### config.mk
export PLATFORM = asap7
export DESIGN_NAME = regfile_wr_arbiter
export DESIGN_NICKNAME = d
export VERILOG_FILES = /design/src/rtl/cpu_pkg.sv /design/src/rtl/regfile_wr_arbiter_rr_arb2.sv /design/src/rtl/regfile_wr_arbiter.sv
export SDC_FILE = /design/constraint.sdc
export NUM_CORES = 1
export LEC_CHECK = 0
export BUFFER_PORTS_ARGS = -buffer_cell BUFx4_ASAP7_75t_R
export CAP_MARGIN = 15
export CORE_MARGIN = 1.5
export CORE_UTILIZATION = 50
export CORNER = BC
export DETAILED_ROUTE_END_ITERATION = 6
export PLACE_DENSITY = 0.84
export SLEW_MARGIN = 20
export SYNTH_ARGS = -nofsm -noshare
export SYNTH_HDL_FRONTEND = slang
export SYNTH_HIERARCHICAL = 1
export SYNTH_MINIMUM_KEEP_SIZE = 0
export SYNTH_SLANG_ARGS = --single-unit
### constraint.sdc
# times in ps, capacitances in fF
create_clock -name clk -period 340 [get_ports clk]
set_input_delay 34 -clock clk [delete_from_list [all_inputs] [get_ports clk]]
set_output_delay 34 -clock clk [all_outputs]
set_load 1 [all_outputs]
### src/rtl/cpu_pkg.sv
// Shared CPU datapath constants and the writeback request type used by the
// regfile write-port arbiter.
package cpu_pkg;

  localparam int unsigned REG_AW = 5;
  localparam int unsigned NREG   = 32;
  localparam int unsigned DW     = 64;
  localparam int unsigned ZR_IDX = 31;

  typedef struct packed {
    logic [REG_AW-1:0] addr;
    logic [DW-1:0]     data;
  } wb_req_t;

  // Which requester currently holds priority when both are valid.
  typedef enum logic {
    RR_SRC0 = 1'b0,
    RR_SRC1 = 1'b1
  } rr_sel_e;

  function automatic logic is_zero_reg(input logic [REG_AW-1:0] addr);
    return addr == REG_AW'(ZR_IDX);
  endfunction

endpackage

### src/rtl/regfile_wr_arbiter_rr_arb2.sv
// Two-way round-robin arbiter: combinational one-hot grant, priority pointer
// flips to the other source after every accepted grant and holds when idle.
module rr_arb2
  import cpu_pkg::*;
(
  input  logic       clk,
  input  logic       reset,
  input  logic [1:0] i_req,
  input  logic       i_block,
  output logic [1:0] o_gnt
);

  rr_sel_e r_ptr;
  rr_sel_e w_ptr_nxt;

  always_comb begin
    o_gnt     = '0;
    w_ptr_nxt = r_ptr;
    if (!reset && !i_block) begin
      unique case (i_req)
        2'b01:   o_gnt = 2'b01;
        2'b10:   o_gnt = 2'b10;
        2'b11:   o_gnt = (r_ptr == RR_SRC0) ? 2'b01 : 2'b10;
        default: o_gnt = '0;
      endcase
    end
    // Every grant is an accepted transfer, so the pointer moves to the loser.
    if (o_gnt[1])
      w_ptr_nxt = RR_SRC0;
    else if (o_gnt[0])
      w_ptr_nxt = RR_SRC1;
  end

  always_ff @(posedge clk) begin
    if (reset)
      r_ptr <= RR_SRC0;
    else
      r_ptr <= w_ptr_nxt;
  end

endmodule

### src/rtl/regfile_wr_arbiter.sv
// Shares the regfile write port between ALU (src0) and load (src1) writeback,
// registers the winning write, and bypasses it onto both read ports.
module regfile_wr_arbiter
  import cpu_pkg::*;
#(
  parameter int unsigned NREG = cpu_pkg::NREG,
  parameter int unsigned DW   = cpu_pkg::DW,
  parameter int unsigned ZR   = cpu_pkg::ZR_IDX
) (
  input  logic                    clk,
  input  logic                    reset,
  input  logic                    s0_valid,
  input  logic [$clog2(NREG)-1:0] s0_addr,
  input  logic [DW-1:0]           s0_data,
  output logic                    s0_ready,
  input  logic                    s1_valid,
  input  logic [$clog2(NREG)-1:0] s1_addr,
  input  logic [DW-1:0]           s1_data,
  output logic                    s1_ready,
  input  logic                    stall,
  output logic                    RegWrite,
  output logic [$clog2(NREG)-1:0] WriteRegister,
  output logic [DW-1:0]           WriteData,
  input  logic [$clog2(NREG)-1:0] rd1_addr,
  input  logic [$clog2(NREG)-1:0] rd2_addr,
  input  logic [DW-1:0]           rf_rd1,
  input  logic [DW-1:0]           rf_rd2,
  output logic [DW-1:0]           rd1_data,
  output logic [DW-1:0]           rd2_data
);

  localparam int unsigned AW = $clog2(NREG);
  localparam logic [AW-1:0] ZR_A = AW'(ZR);

  logic [1:0]    w_gnt;
  logic          w_fire;
  wb_req_t       w_sel;
  logic          r_regwrite;
  logic [AW-1:0] r_wreg;
  logic [DW-1:0] r_wdata;

  rr_arb2 u_arb (
    .clk     (clk),
    .reset   (reset),
    .i_req   ({s1_valid, s0_valid}),
    .i_block (stall),
    .o_gnt   (w_gnt)
  );

  assign s0_ready = w_gnt[0];
  assign s1_ready = w_gnt[1];
  assign w_fire   = |w_gnt;

  always_comb begin
    w_sel = '0;
    if (w_gnt[1]) begin
      w_sel.addr = s1_addr;
      w_sel.data = s1_data;
    end else begin
      w_sel.addr = s0_addr;
      w_sel.data = s0_data;
    end
  end

  // Zero-register writes still handshake; only the write enable is suppressed.
  always_ff @(posedge clk) begin
    if (reset) begin
      r_regwrite <= 1'b0;
      r_wreg     <= '0;
      r_wdata    <= '0;
    end else if (w_fire) begin
      r_regwrite <= (w_sel.addr != ZR_A);
      r_wreg     <= w_sel.addr;
      r_wdata    <= w_sel.data;
    end else begin
      r_regwrite <= 1'b0;
    end
  end

  assign RegWrite      = r_regwrite;
  assign WriteRegister = r_wreg;
  assign WriteData     = r_wdata;

  // The registered write lands in the regfile only at the next edge, so a
  // read of the same register this cycle must see the in-flight value.
  always_comb begin
    rd1_data = rf_rd1;
    if (rd1_addr == ZR_A)
      rd1_data = '0;
    else if (r_regwrite && (rd1_addr == r_wreg))
      rd1_data = r_wdata;
  end

  always_comb begin
    rd2_data = rf_rd2;
    if (rd2_addr == ZR_A)
      rd2_data = '0;
    else if (r_regwrite && (rd2_addr == r_wreg))
      rd2_data = r_wdata;
  end

endmodule

==> run_results.csv, run 1 <==
group,metric,value,unit
logic_synthesis,synth_largest_type_area_fraction,0.192,
sta,rsz0062_at_grt,"false",
logic_synthesis,synth-warning-count,33,
clock_tree,tritoncts,"done",
critical_path,cp-end-kind,"output port",
clock_tree,post_cts_setup_buffers,0,
layout,layout-drive-gt1-share,0.611,
clock_tree,clock_tree.htree_level_count,3,
floorplanning,core-area,214,um2
hold_path,hold_class,"input pin to flip-flop",
sta,timing.final.max_slew_violations,0,
drt,dr.first_iter.drc_count,277,
logic_synthesis,synthDominantAreaCellType,"DFFHQNx1_ASAP7_75t_R",
sta,finClkSkew,2.16,ps
drt,first_pass_iters,4,
grt,globalRouteTotalUtil,0.150,
grt,gr-usage-m3,0.250,
outcome,status,"complete, no violations",
logic_synthesis,synth.top_cells.by_count,"138 x INVx1_ASAP7_75t_R, 134 x OA211x2_ASAP7_75t_R, 132 x AND2x2_ASAP7_75t_R, 82 x BUFx2_ASAP7_75t_R",
critical_path,slowest_stage_delay_cp,52,ps
clock_tree,tritoncts.num_buffers,9,
logic_synthesis,post_synth_instance_area,108,um2
power,fin_total_pwr,0.00113,W
sta,min_period,329,ps
clock_tree,clk_path_buf_depth,2,
grt,groute.layer.m4.usage,0.0891,
grt,grt_first_pass_wirelength,5960,um
critical_path,cp_slowest_cell,"DFFHQNx1_ASAP7_75t_R",
logic_synthesis,ys_async_sr_fraction,0,
placed_design,place.detailed.hpwl,3330,um
clock_tree,clk_pin_slew,19,ps
logic_synthesis,synth.most_common_cell,"INVx1_ASAP7_75t_R",
sta,finalHoldViolCount,0,
logic_synthesis,post_synth_num_cell_types,26,
critical_path,critical_path_at,295,ps
drt,route.detailed.wl_per_inst,2.64,um
logic_synthesis,postSynthAreaPerCell,0.107,um2
logic_synthesis,yosys_most_used_dff,"DFFHQNx1_ASAP7_75t_R",
sta,worst_pin_slew,151,ps
layout,finish.net_count,1712,
critical_path,worst_setup_path_start_kind,"flip-flop",
drt,drt.antenna.violating_nets,0,
logic_synthesis,netlist_top_cells_area,"DFFHQNx1_ASAP7_75t_R 19%, OA211x2_ASAP7_75t_R 14%, AND2x2_ASAP7_75t_R 11%, NAND3x1_ASAP7_75t_R 9.5%, AOI21x1_ASAP7_75t_R 7.1%",
job,timing.max_cap.violations,0,
grt,groute.layer.m2.usage,0.303,
clock_tree,insertion_delay_of_the_later_clocked_pin_in_the_worst_skew_pair,47,ps
grt,largest_net_degree_at_the_start_of_global_routing,74,
logic_synthesis,mappedNetlistNets,1287,
power,power.static_leakage,109,nW
clock_tree,cts-root-buf,"BUFx4_ASAP7_75t_R",
grt,grt-busiest-layer,"M2",
critical_path,path_class,"flip-flop to output port",
power,max-vdd-ir-drop,0.00289,V
layout,area_growth_syn_to_layout,46.2,%
floorplanning,initial_core_util,0.505,
critical_path,crit_required,306,ps
logic_synthesis,synth_seq_area_share,0.192,
sta,min_period_over_period,0.967,
drt,vias,11400,
critical_path,crit_chain,"XNOR2x2, AO21x1, BUFx3, OA211x2, AO21x2, BUFx4",
floorplanning,floorplan.die_area,313,um2
sta,maxClockFrequency,3040,MHz
logic_synthesis,synth.ff_latch_count,71,
drt,detail_route.drc_violations,0,
sta,setup_viol_count_final,0,
critical_path,critical_path_peak_fanout,42,
grt,grt_overflow_total,0,
floorplanning,die_w,17.7,um
placed_design,gpl.final_weighted_congestion,0.608,
floorplanning,boundaryPins,481,
grt,via_count_of_the_first_global_routing_pass,10200,
floorplanning,placementRows,54,
sta,worst_slew_margin_rel,0.528,
clock_tree,cts_num_sinks,71,
sta,finalSetupTns,0,ps
power,power.density_cell_area,7130,mW/mm2
logic_synthesis,synth_cells,1006,
drt,avgViaCountPerCell,7.36,
layout,antenna_cells,0,
floorplanning,chipHeight,17.7,um
placed_design,io_buffers,480,
drt,drt_wl_total,4080,um
cell type report:
cell class / instances / area [um2]
Multi-Input combinational cell: 689 / 72.9
Fill cell: 1184 / 56.2
Timing Repair Buffer: 521 / 53.1
Sequential cell: 71 / 20.7
Inverter: 139 / 6.11
Tap cell: 108 / 3.15
Clock buffer: 14 / 1.85
Clock inverter: 1 / 0.0729
flip-flops by register name, summed over array words and instances, names as in the netlist:
signal / count
WriteData: 64
WriteRegister: 5
RegWrite: 1
u_arb/r_ptr: 1
layout by cell type, fill, tap and decap left out, types with 2 or more instances in the layout:
cell,synthesis,final
AND2x2_ASAP7_75t_R,132,132
AND4x1_ASAP7_75t_R,3,2
AO21x1_ASAP7_75t_R,71,71
AO21x2_ASAP7_75t_R,60,60
AOI21x1_ASAP7_75t_R,66,66
BUFx12_ASAP7_75t_R,0,3
BUFx3_ASAP7_75t_R,17,30
BUFx4_ASAP7_75t_R,0,489
BUFx4f_ASAP7_75t_R,0,2
BUFx6f_ASAP7_75t_R,8,10
DFFHQNx1_ASAP7_75t_R,71,71
INVx1_ASAP7_75t_R,138,137
INVx2_ASAP7_75t_R,1,2
NAND2x1_ASAP7_75t_R,3,2
NAND3x1_ASAP7_75t_R,64,64
NOR2x1_ASAP7_75t_R,71,70
OA211x2_ASAP7_75t_R,134,134
OA21x2_ASAP7_75t_R,2,2
OR3x1_ASAP7_75t_R,68,68
XNOR2x1_ASAP7_75t_R,2,2
XOR2x2_ASAP7_75t_R,4,4
metal layers:
layer / vias to the layer above / wire (um)
M5: 6 / 475
M1: 4242 / -
M7: - / 0
M3: 1001 / 1650
M6: 0 / 2
M2: 5771 / 1280
M4: 336 / 671
worst paths after layout:
kind | start | slack [ps] | end | depth (start not counted)
max | WriteRegister[3] | 11 | rd2_data[40] | 6
min reg2reg | u_arb/r_ptr | 56 | u_arb/r_ptr | 2
min | s1_data[47] | 9 | WriteData[47] | 2
max reg2reg | u_arb/r_ptr | 77 | WriteData[32] | 5
what timing repair did:
item,in CTS,in global routing
endpoints found under the hold margin,1,0
resized for setup,0,0
hold buffers,1,0
per-stage QoR:
step	hold WS, ps	instance area (um2)	util	worst slack [ps]	instances
2_1_floorplan	29.8	108	-	133	1006
6_report	9.47	158	0.738	11.1	1543
4_1_cts	8.70	158	0.738	24.0	1543
5_1_grt	7.25	158	0.738	9.83	1543
3_3_place_gp	50.0	156	0.728	75.9	1527
3_5_place_dp	50.2	156	0.728	70.5	1527
kinds of logic (layout without fill, tap and decap cells):
| family | after synthesis | in the layout | synth area share |
|---|---|---|---|
| AND/OR/NAND/NOR | 346 | 346 | 0.324 |
| AO/OA/AOI/OAI | 336 | 336 | 0.337 |
| buffers and inverters | 246 | 675 | 0.136 |
| flip-flops | 71 | 71 | 0.192 |
| XOR/XNOR | 7 | 7 | 0.0107 |
power breakdown:
group          leakage, nW  internal [W]  switching, W
clock                 1.59      0.000138      0.000116
sequential            11.6      0.000342     0.0000170
combinational         95.6      0.000327      0.000186
critical path: cells and delay by family (launching register included):
| kind | cells | cell delay [ps] |
|---|---|---|
| compound gates | 3 | 86 |
| buf+inv | 2 | 54 |
| xor+xnor | 1 | 30 |
| flops | 1 | 52 |
(Power assumes the default switching activity.)
==> inputs of run 2 (changes only) <==
- ABC_AREA: unset -> 1
- PLACE_DENSITY: 0.84 -> 0.82
==> run_results.csv, run 2 <==
group,metric,value,unit
sta,min_period,336,ps
floorplanning,core-area,225,um2
layout,final-seq-area,20.7,um2
grt,largest_net_degree_at_the_start_of_global_routing,65,
power,power.static_leakage,105,nW
critical_path,cp-end-kind,"output port",
floorplanning,floorplan.die_area,331,um2
hold_path,worst_hold_path.endpoint,"u_arb/r_ptr",
critical_path,cp_slowest_cell,"DFFHQNx1_ASAP7_75t_R",
logic_synthesis,synth.ff_latch_count,71,
drt,avgViaCountPerCell,7.49,
critical_path,crit_required,306,ps
hold_path,worst_hold_path_cell_count,3,
power,power.density_cell_area,7060,mW/mm2
critical_path,crit_chain,"BUFx3, XNOR2x2, NOR2x2, BUFx6f, NAND3x1, AOI21x1, BUFx4",
power,power.share.sequential,0.299,
power,p_sw,0.000374,W
layout,instances_no_fill,1438,
sta,timing.final.max_slew_violations,0,
critical_path,rr_endpoint,"WriteRegister[4]",
sta,setup_viol_count_final,0,
logic_synthesis,mappedNetlistNets,1170,
floorplanning,die_w,18.2,um
critical_path,worst_setup_path_start_kind,"flip-flop",
grt,grt_overflow_total,0,
layout,final_core_util,0.724,
clock_tree,clk_pin_slew,17,ps
layout,most_used_cells_in_the_layout_excluding_fill_and_tap_cells,"489 x BUFx4_ASAP7_75t_R, 132 x AOI21x1_ASAP7_75t_R, 130 x OAI21x1_ASAP7_75t_R",
sta,setup_ws,3.70,ps
floorplanning,placementRows,55,
critical_path,critical_path_peak_fanout,64,
sta,maxClockFrequency,2970,MHz
layout,largest_reg_flops,64,
clock_tree,cts-root-buf,"BUFx4_ASAP7_75t_R",
power,comb_pwr_share,0.456,
logic_synthesis,synth_largest_type_area_fraction,0.180,
logic_synthesis,yosys_most_used_dff,"DFFHQNx1_ASAP7_75t_R",
power,p_int,0.000773,W
clock_tree,cts_num_sinks,71,
drt,route.detailed.wl_per_inst,2.88,um
drt,drt_wl_total,4140,um
sta,rsz0062_at_grt,"false",
floorplanning,chipHeight,18.2,um
sta,worst_slew_margin_rel,0.462,
grt,globalRouteTotalUtil,0.145,
power,max-vdd-ir-drop,0.00296,V
placed_design,place.detailed.hpwl,3350,um
logic_synthesis,synth-warning-count,33,
critical_path,worst_path_top_cell_family_by_delay,"buffers and inverters",
job,timing.max_cap.violations,0,
sta,finalSetupTns,0,ps
logic_synthesis,ys_async_sr_fraction,0,
layout,area_growth_syn_to_layout,40.9,%
drt,dr.first_iter.drc_count,162,
outcome,status,"complete, no violations",
critical_path,path_class,"flip-flop to output port",
logic_synthesis,synth.top_cells.by_count,"132 x AOI21x1_ASAP7_75t_R, 130 x OAI21x1_ASAP7_75t_R, 128 x NAND3x1_ASAP7_75t_R, 77 x INVx1_ASAP7_75t_R, 71 x DFFHQNx1_ASAP7_75t_R",
layout,antenna_cells,0,
placed_design,gpl.final_weighted_congestion,0.593,
logic_synthesis,synth_seq_area_share,0.180,
drt,drt.antenna.violating_nets,0,
layout,multiInputGateArea,79.3,um2
sta,finalHoldViolCount,0,
grt,via_count_of_the_first_global_routing_pass,10100,
layout,layout-drive-gt1-share,0.529,
logic_synthesis,netlist_top_cells_area,"DFFHQNx1_ASAP7_75t_R 18%, NAND3x1_ASAP7_75t_R 18%, AOI21x1_ASAP7_75t_R 13%, OAI21x1_ASAP7_75t_R 13%, AO22x1_ASAP7_75t_R 7.3%",
layout,number_of_fillers_in_the_final_layout,1227,
critical_path,slowest_stage_delay_cp,45,ps
layout,layout.cells.most_common,"BUFx4_ASAP7_75t_R",
logic_synthesis,post_synth_num_cell_types,25,
clock_tree,cts_hold_repair.buffers,0,
critical_path,critical_path_at,302,ps
logic_synthesis,synthDominantAreaCellType,"DFFHQNx1_ASAP7_75t_R",
critical_path,reg2reg_depth,8,
hold_path,hold_path_start,"stall",
drt,vias,10800,
critical_path,rrSetupSlack,84,ps
critical_path,crit-reg2reg-launch,"u_arb/r_ptr",
grt,grt_first_pass_wirelength,5900,um
hold_path,hold_class,"input pin to flip-flop",
clock_tree,clk_path_buf_depth,2,
clock_tree,tritoncts.num_buffers,9,
logic_synthesis,synth_cells,889,
logic_synthesis,post_synth_instance_area,115,um2
critical_path,timing.critical_path.buf_inv,3,
drt,first_pass_iters,4,
logic_synthesis,postSynthAreaPerCell,0.130,um2
power,sw_frac_of_total,0.326,
placed_design,placedCellCount,1417,
layout,finish.net_count,1604,
placed_design,dp_slack,71.2,ps
floorplanning,initial_core_util,0.513,
sta,worst_pin_slew,172,ps
clock_tree,tritoncts,"done",
placed_design,io_buffers,480,
floorplanning,boundaryPins,481,
drt,detail_route.drc_violations,0,
sta,finClkSkew,2.99,ps
clock_tree,insertion_delay_of_the_later_clocked_pin_in_the_worst_skew_pair,47,ps
power,clock_power_share,0.245,
sta,hold-worst-slack,6.93,ps
clock_tree,clock_tree.htree_level_count,3,
sta,min_period_over_period,0.989,
logic_synthesis,synth.most_common_cell,"AOI21x1_ASAP7_75t_R",
==> run 2: cell count changes after synthesis, sizes merged, moves of 65 or more <==
cell / change
AND2: -65
AO21: -124
AOI21: +66
OA21: +68
OA211: -134
OAI21: +130
OR3: -68
==> run 2: cells by family after synthesis <==
kind of cell    Yosys count  synth area share
xor+xnor                 16            0.0223
buf+inv                 176             0.138
flops                    71             0.180
simple gates            223             0.254
compound gates          403             0.405
==> run 2: power groups by stage <==
stage	clock network, W	logic (W)	registers (W)
after floorplan	0	0.000298	0.000354
after global placement	0	0.000512	0.000355
after detailed placement	0	0.000514	0.000355
after CTS	0.000281	0.000515	0.000344
after global routing	0.000291	0.000541	0.000343
final	0.000281	0.000523	0.000343
==> run 2: layout make-up <==
type / instances / share of cell area
clock buffers: 16 / 0.0136
inverters: 81 / 0.0223
multi-input cells: 642 / 0.488
flip-flops and latches: 71 / 0.127
well taps: 110 / 0.0197
repair buffers: 518 / 0.329
==> run 2: layer usage <==
metal  GRT usage  vias to the layer above  wire, um
M1             -                     3964         -
M2         0.290                     5614      1310
M3         0.264                      895      1780
M4        0.0896                      299       674
M5        0.0725                        2       369
M6             0                        0         0
M7             0                        -         0
==> run 2: worst max path at each step <==
| stage | from | endpoint | cells after the start |
|---|---|---|---|
| 3_3_place_gp | s0_valid | WriteRegister[4] | 9 |
| 5_1_grt | WriteRegister[3] | rd1_data[29] | 7 |
| 4_1_cts | WriteRegister[3] | rd1_data[21] | 7 |
| 6_report | WriteRegister[2] | rd1_data[14] | 7 |
| 3_5_place_dp | s0_valid | WriteRegister[4] | 9 |
| 2_1_floorplan | u_arb/r_ptr | WriteRegister[0] | 8 |
==> run 2: repair_timing <==
item / 4_1_cts / 5_1_grt
gates resized for setup: 0 / 2
setup buffers: 0 / 3
setup endpoints to repair: 0 / 55
==> run 2: stage by stage <==
stage | cell area [um2] | power, W
CTS | 161 | 0.00114
finish | 162 | 0.00115
global route | 162 | 0.00118
detailed placement | 159 | 0.000869
global placement | 159 | 0.000866
floorplan | 115 | 0.000652
==> run 2: worst min-delay path: cells and delay by family <==
family / cells / cell delay [ps]
AOI/OAI and AO/OA: 1 / 10
and+or+nand+nor: 1 / 5
buffers and inverters: 1 / 17
==> inputs of run 3 (changes only) <==
--- a/config.mk
+++ b/config.mk
@@ -9,9 +9,10 @@
 export BUFFER_PORTS_ARGS = -buffer_cell BUFx4_ASAP7_75t_R
 export CAP_MARGIN = 15
+export CORE_ASPECT_RATIO = 2
 export CORE_MARGIN = 1.5
-export CORE_UTILIZATION = 50
+export CORE_UTILIZATION = 52
 export CORNER = BC
 export DETAILED_ROUTE_END_ITERATION = 6
-export PLACE_DENSITY = 0.82
+export PLACE_DENSITY = 0.85
 export SLEW_MARGIN = 20
 export SYNTH_ARGS = -nofsm -noshare
==> constraint.sdc (replaced) <==
# times in ps, capacitances in fF
create_clock -name clk -period 340 [get_ports clk]
set_input_delay 17 -clock clk [delete_from_list [all_inputs] [get_ports clk]]
set_output_delay 17 -clock clk [all_outputs]
set_load 1 [all_outputs]
==> run_results.csv, run 3 (synthesis gave the netlist of run 2 again) <==
group,metric,value,unit
outcome,status,"complete, no violations",
critical_path,reg2reg_depth,8,
grt,grt_overflow_total,0,
critical_path,crit-reg2reg-launch,"u_arb/r_ptr",
clock_tree,tritoncts.num_buffers,9,
layout,antenna_cells,0,
floorplanning,initial_core_util,0.529,
layout,area_growth_syn_to_layout,48.6,%
placed_design,gpl.final_weighted_congestion,0.581,
layout,multiInputGateArea,79.0,um2
drt,vias,11600,
placed_design,post_place_cell_area,160,um2
critical_path,cp_slowest_cell,"DFFHQNx1_ASAP7_75t_R",
critical_path,critical_path_at,307,ps
critical_path,cp-end-kind,"output port",
floorplanning,chipHeight,24.1,um
hold_path,hold_path_start,"s1_data[40]",
sta,rsz0062_at_grt,"false",
clock_tree,tritoncts,"done",
sta,setup_viol_count_final,0,
clock_tree,cts_num_sinks,71,
layout,final-seq-area,20.7,um2
sta,maxClockFrequency,3080,MHz
power,max-vdd-ir-drop,0.00308,V
clock_tree,insertion_delay_of_the_later_clocked_pin_in_the_worst_skew_pair,48,ps
clock_tree,cts-root-buf,"BUFx4_ASAP7_75t_R",
critical_path,crit_required,323,ps
critical_path,worst_setup_path_start_kind,"flip-flop",
sta,timing.final.max_slew_violations,0,
floorplanning,floorplan.die_area,325,um2
floorplanning,core-area,218,um2
clock_tree,clock_tree.htree_level_count,3,
critical_path,rrSetupSlack,78,ps
power,power.density_cell_area,6980,mW/mm2
drt,dr.first_iter.drc_count,139,
layout,design_area,171,um2
critical_path,crit_chain,"XNOR2x2, NOR2x2, BUFx6f, NAND3x1, AOI21x1, BUFx4",
critical_path,critical_path_peak_fanout,64,
layout,finish.net_count,1715,
drt,avgViaCountPerCell,7.26,
critical_path,rr_endpoint,"WriteData[49]",
critical_path,timing.critical_path.buf_inv,2,
hold_path,hold_class,"input pin to flip-flop",
drt,drt.antenna.violating_nets,0,
layout,layout-drive-gt1-share,0.564,
grt,globalRouteTotalUtil,0.161,
power,power.static_leakage,109,nW
critical_path,slowest_stage_delay_cp,50,ps
grt,largest_net_degree_at_the_start_of_global_routing,69,
sta,worst_slew_margin_rel,0.364,
critical_path,path_class,"flip-flop to output port",
floorplanning,boundaryPins,481,
floorplanning,placementRows,77,
grt,grt_first_pass_wirelength,6480,um
critical_path,worst_path_top_cell_family_by_delay,"simple AND/OR/NAND/NOR gates",
clock_tree,clk_pin_slew,18,ps
placed_design,place.detailed.hpwl,3550,um
sta,finalHoldViolCount,0,
layout,number_of_fillers_in_the_final_layout,1108,
layout,layout.cells.most_common,"BUFx4_ASAP7_75t_R",
sta,finClkSkew,1.69,ps
sta,finalSetupTns,0,ps
clock_tree,clk_path_buf_depth,2,
sta,worst_pin_slew,203,ps
hold_path,worst_hold_path_cell_count,3,
drt,drt_wl_total,4490,um
drt,first_pass_iters,6,
sta,min_period_over_period,0.954,
drt,detail_route.drc_violations,0,
layout,largest_reg_flops,64,
layout,most_used_cells_in_the_layout_excluding_fill_and_tap_cells,"489 x BUFx4_ASAP7_75t_R, 132 x AOI21x1_ASAP7_75t_R, 130 x OAI21x1_ASAP7_75t_R",
grt,via_count_of_the_first_global_routing_pass,10700,
job,timing.max_cap.violations,0,
floorplanning,die_w,13.5,um
hold_path,worst_hold_path.endpoint,"WriteData[40]",
placed_design,io_buffers,480,
drt,route.detailed.wl_per_inst,2.82,um
sta,min_period,324,ps
## run 3: cell types whose count changed in the layout (fill, tap and decap cells not counted), sizes merged
cell and change:
BUF +109, INV +2
## run 3: layer usage
layer	GRT usage	vias up	share of wire	wire (um)
M1	-	4188	-	-
M4	0.0800	278	0.14	644
M7	0	-	0	0
M2	0.296	6101	0.28	1270
M3	0.330	994	0.49	2200
M6	0	0	0	0
M5	0.0803	0	0.084	377
## run 3: final cells by class
class / instances / area share
flip-flops and latches: 71 / 0.121
inverters: 81 / 0.0212
repair buffers: 629 / 0.356
clock inverters: 2 / 0.000851
well taps: 154 / 0.0262
multi-input cells: 642 / 0.461
clock buffers: 14 / 0.0134
## run 3: timing repair
| action | in CTS | in global routing |
|---|---|---|
| hold buffers | 99 | 21 |
| hold endpoints to repair | 60 | 20 |
| setup buffers | 0 | 0 |
| setup endpoints to repair | 0 | 0 |
| resized for setup | 0 | 0 |
## run 3: power by group
group | internal (W) | total [W] | switching, W
combinational | 0.000289 | 0.000545 | 0.000256
sequential | 0.000336 | 0.000343 | 0.00000702
clock | 0.000184 | 0.000308 | 0.000124
total | 0.000809 | 0.00120 | 0.000388
## run 3: worst max path at each step
| stage | from | end | slack, ps | depth (start not counted) |
|---|---|---|---|---|
| after global routing | WriteRegister[3] | rd2_data[31] | 19 | 7 |
| after global placement | WriteRegister[3] | rd2_data[31] | 89 | 7 |
| after floorplan | u_arb/r_ptr | WriteRegister[0] | 144 | 8 |
| after CTS | WriteRegister[3] | rd2_data[31] | 30 | 7 |
| after detailed placement | WriteRegister[3] | rd2_data[31] | 84 | 7 |
| final | WriteRegister[2] | rd2_data[31] | 16 | 6 |
## run 3: metrics by stage
stage          hold slack, ps  power (W)  utilization  cells  setup slack, ps
2_1_floorplan            20.4   0.000652            -    889              144
3_3_place_gp             41.9   0.000866        0.735   1457             88.6
3_5_place_dp             42.4   0.000868        0.735   1457             84.4
4_1_cts                0.0121    0.00119        0.779   1572             30.2
5_1_grt               -0.0981    0.00123        0.787   1593             19.1
6_report                 2.03    0.00120        0.787   1593             15.7
## run 3: worst min-delay path, cell delays in order
cell	delay, ps
BUFx4_ASAP7_75t_R	15
AO22x1_ASAP7_75t_R	15
OA21x2_ASAP7_75t_R	16
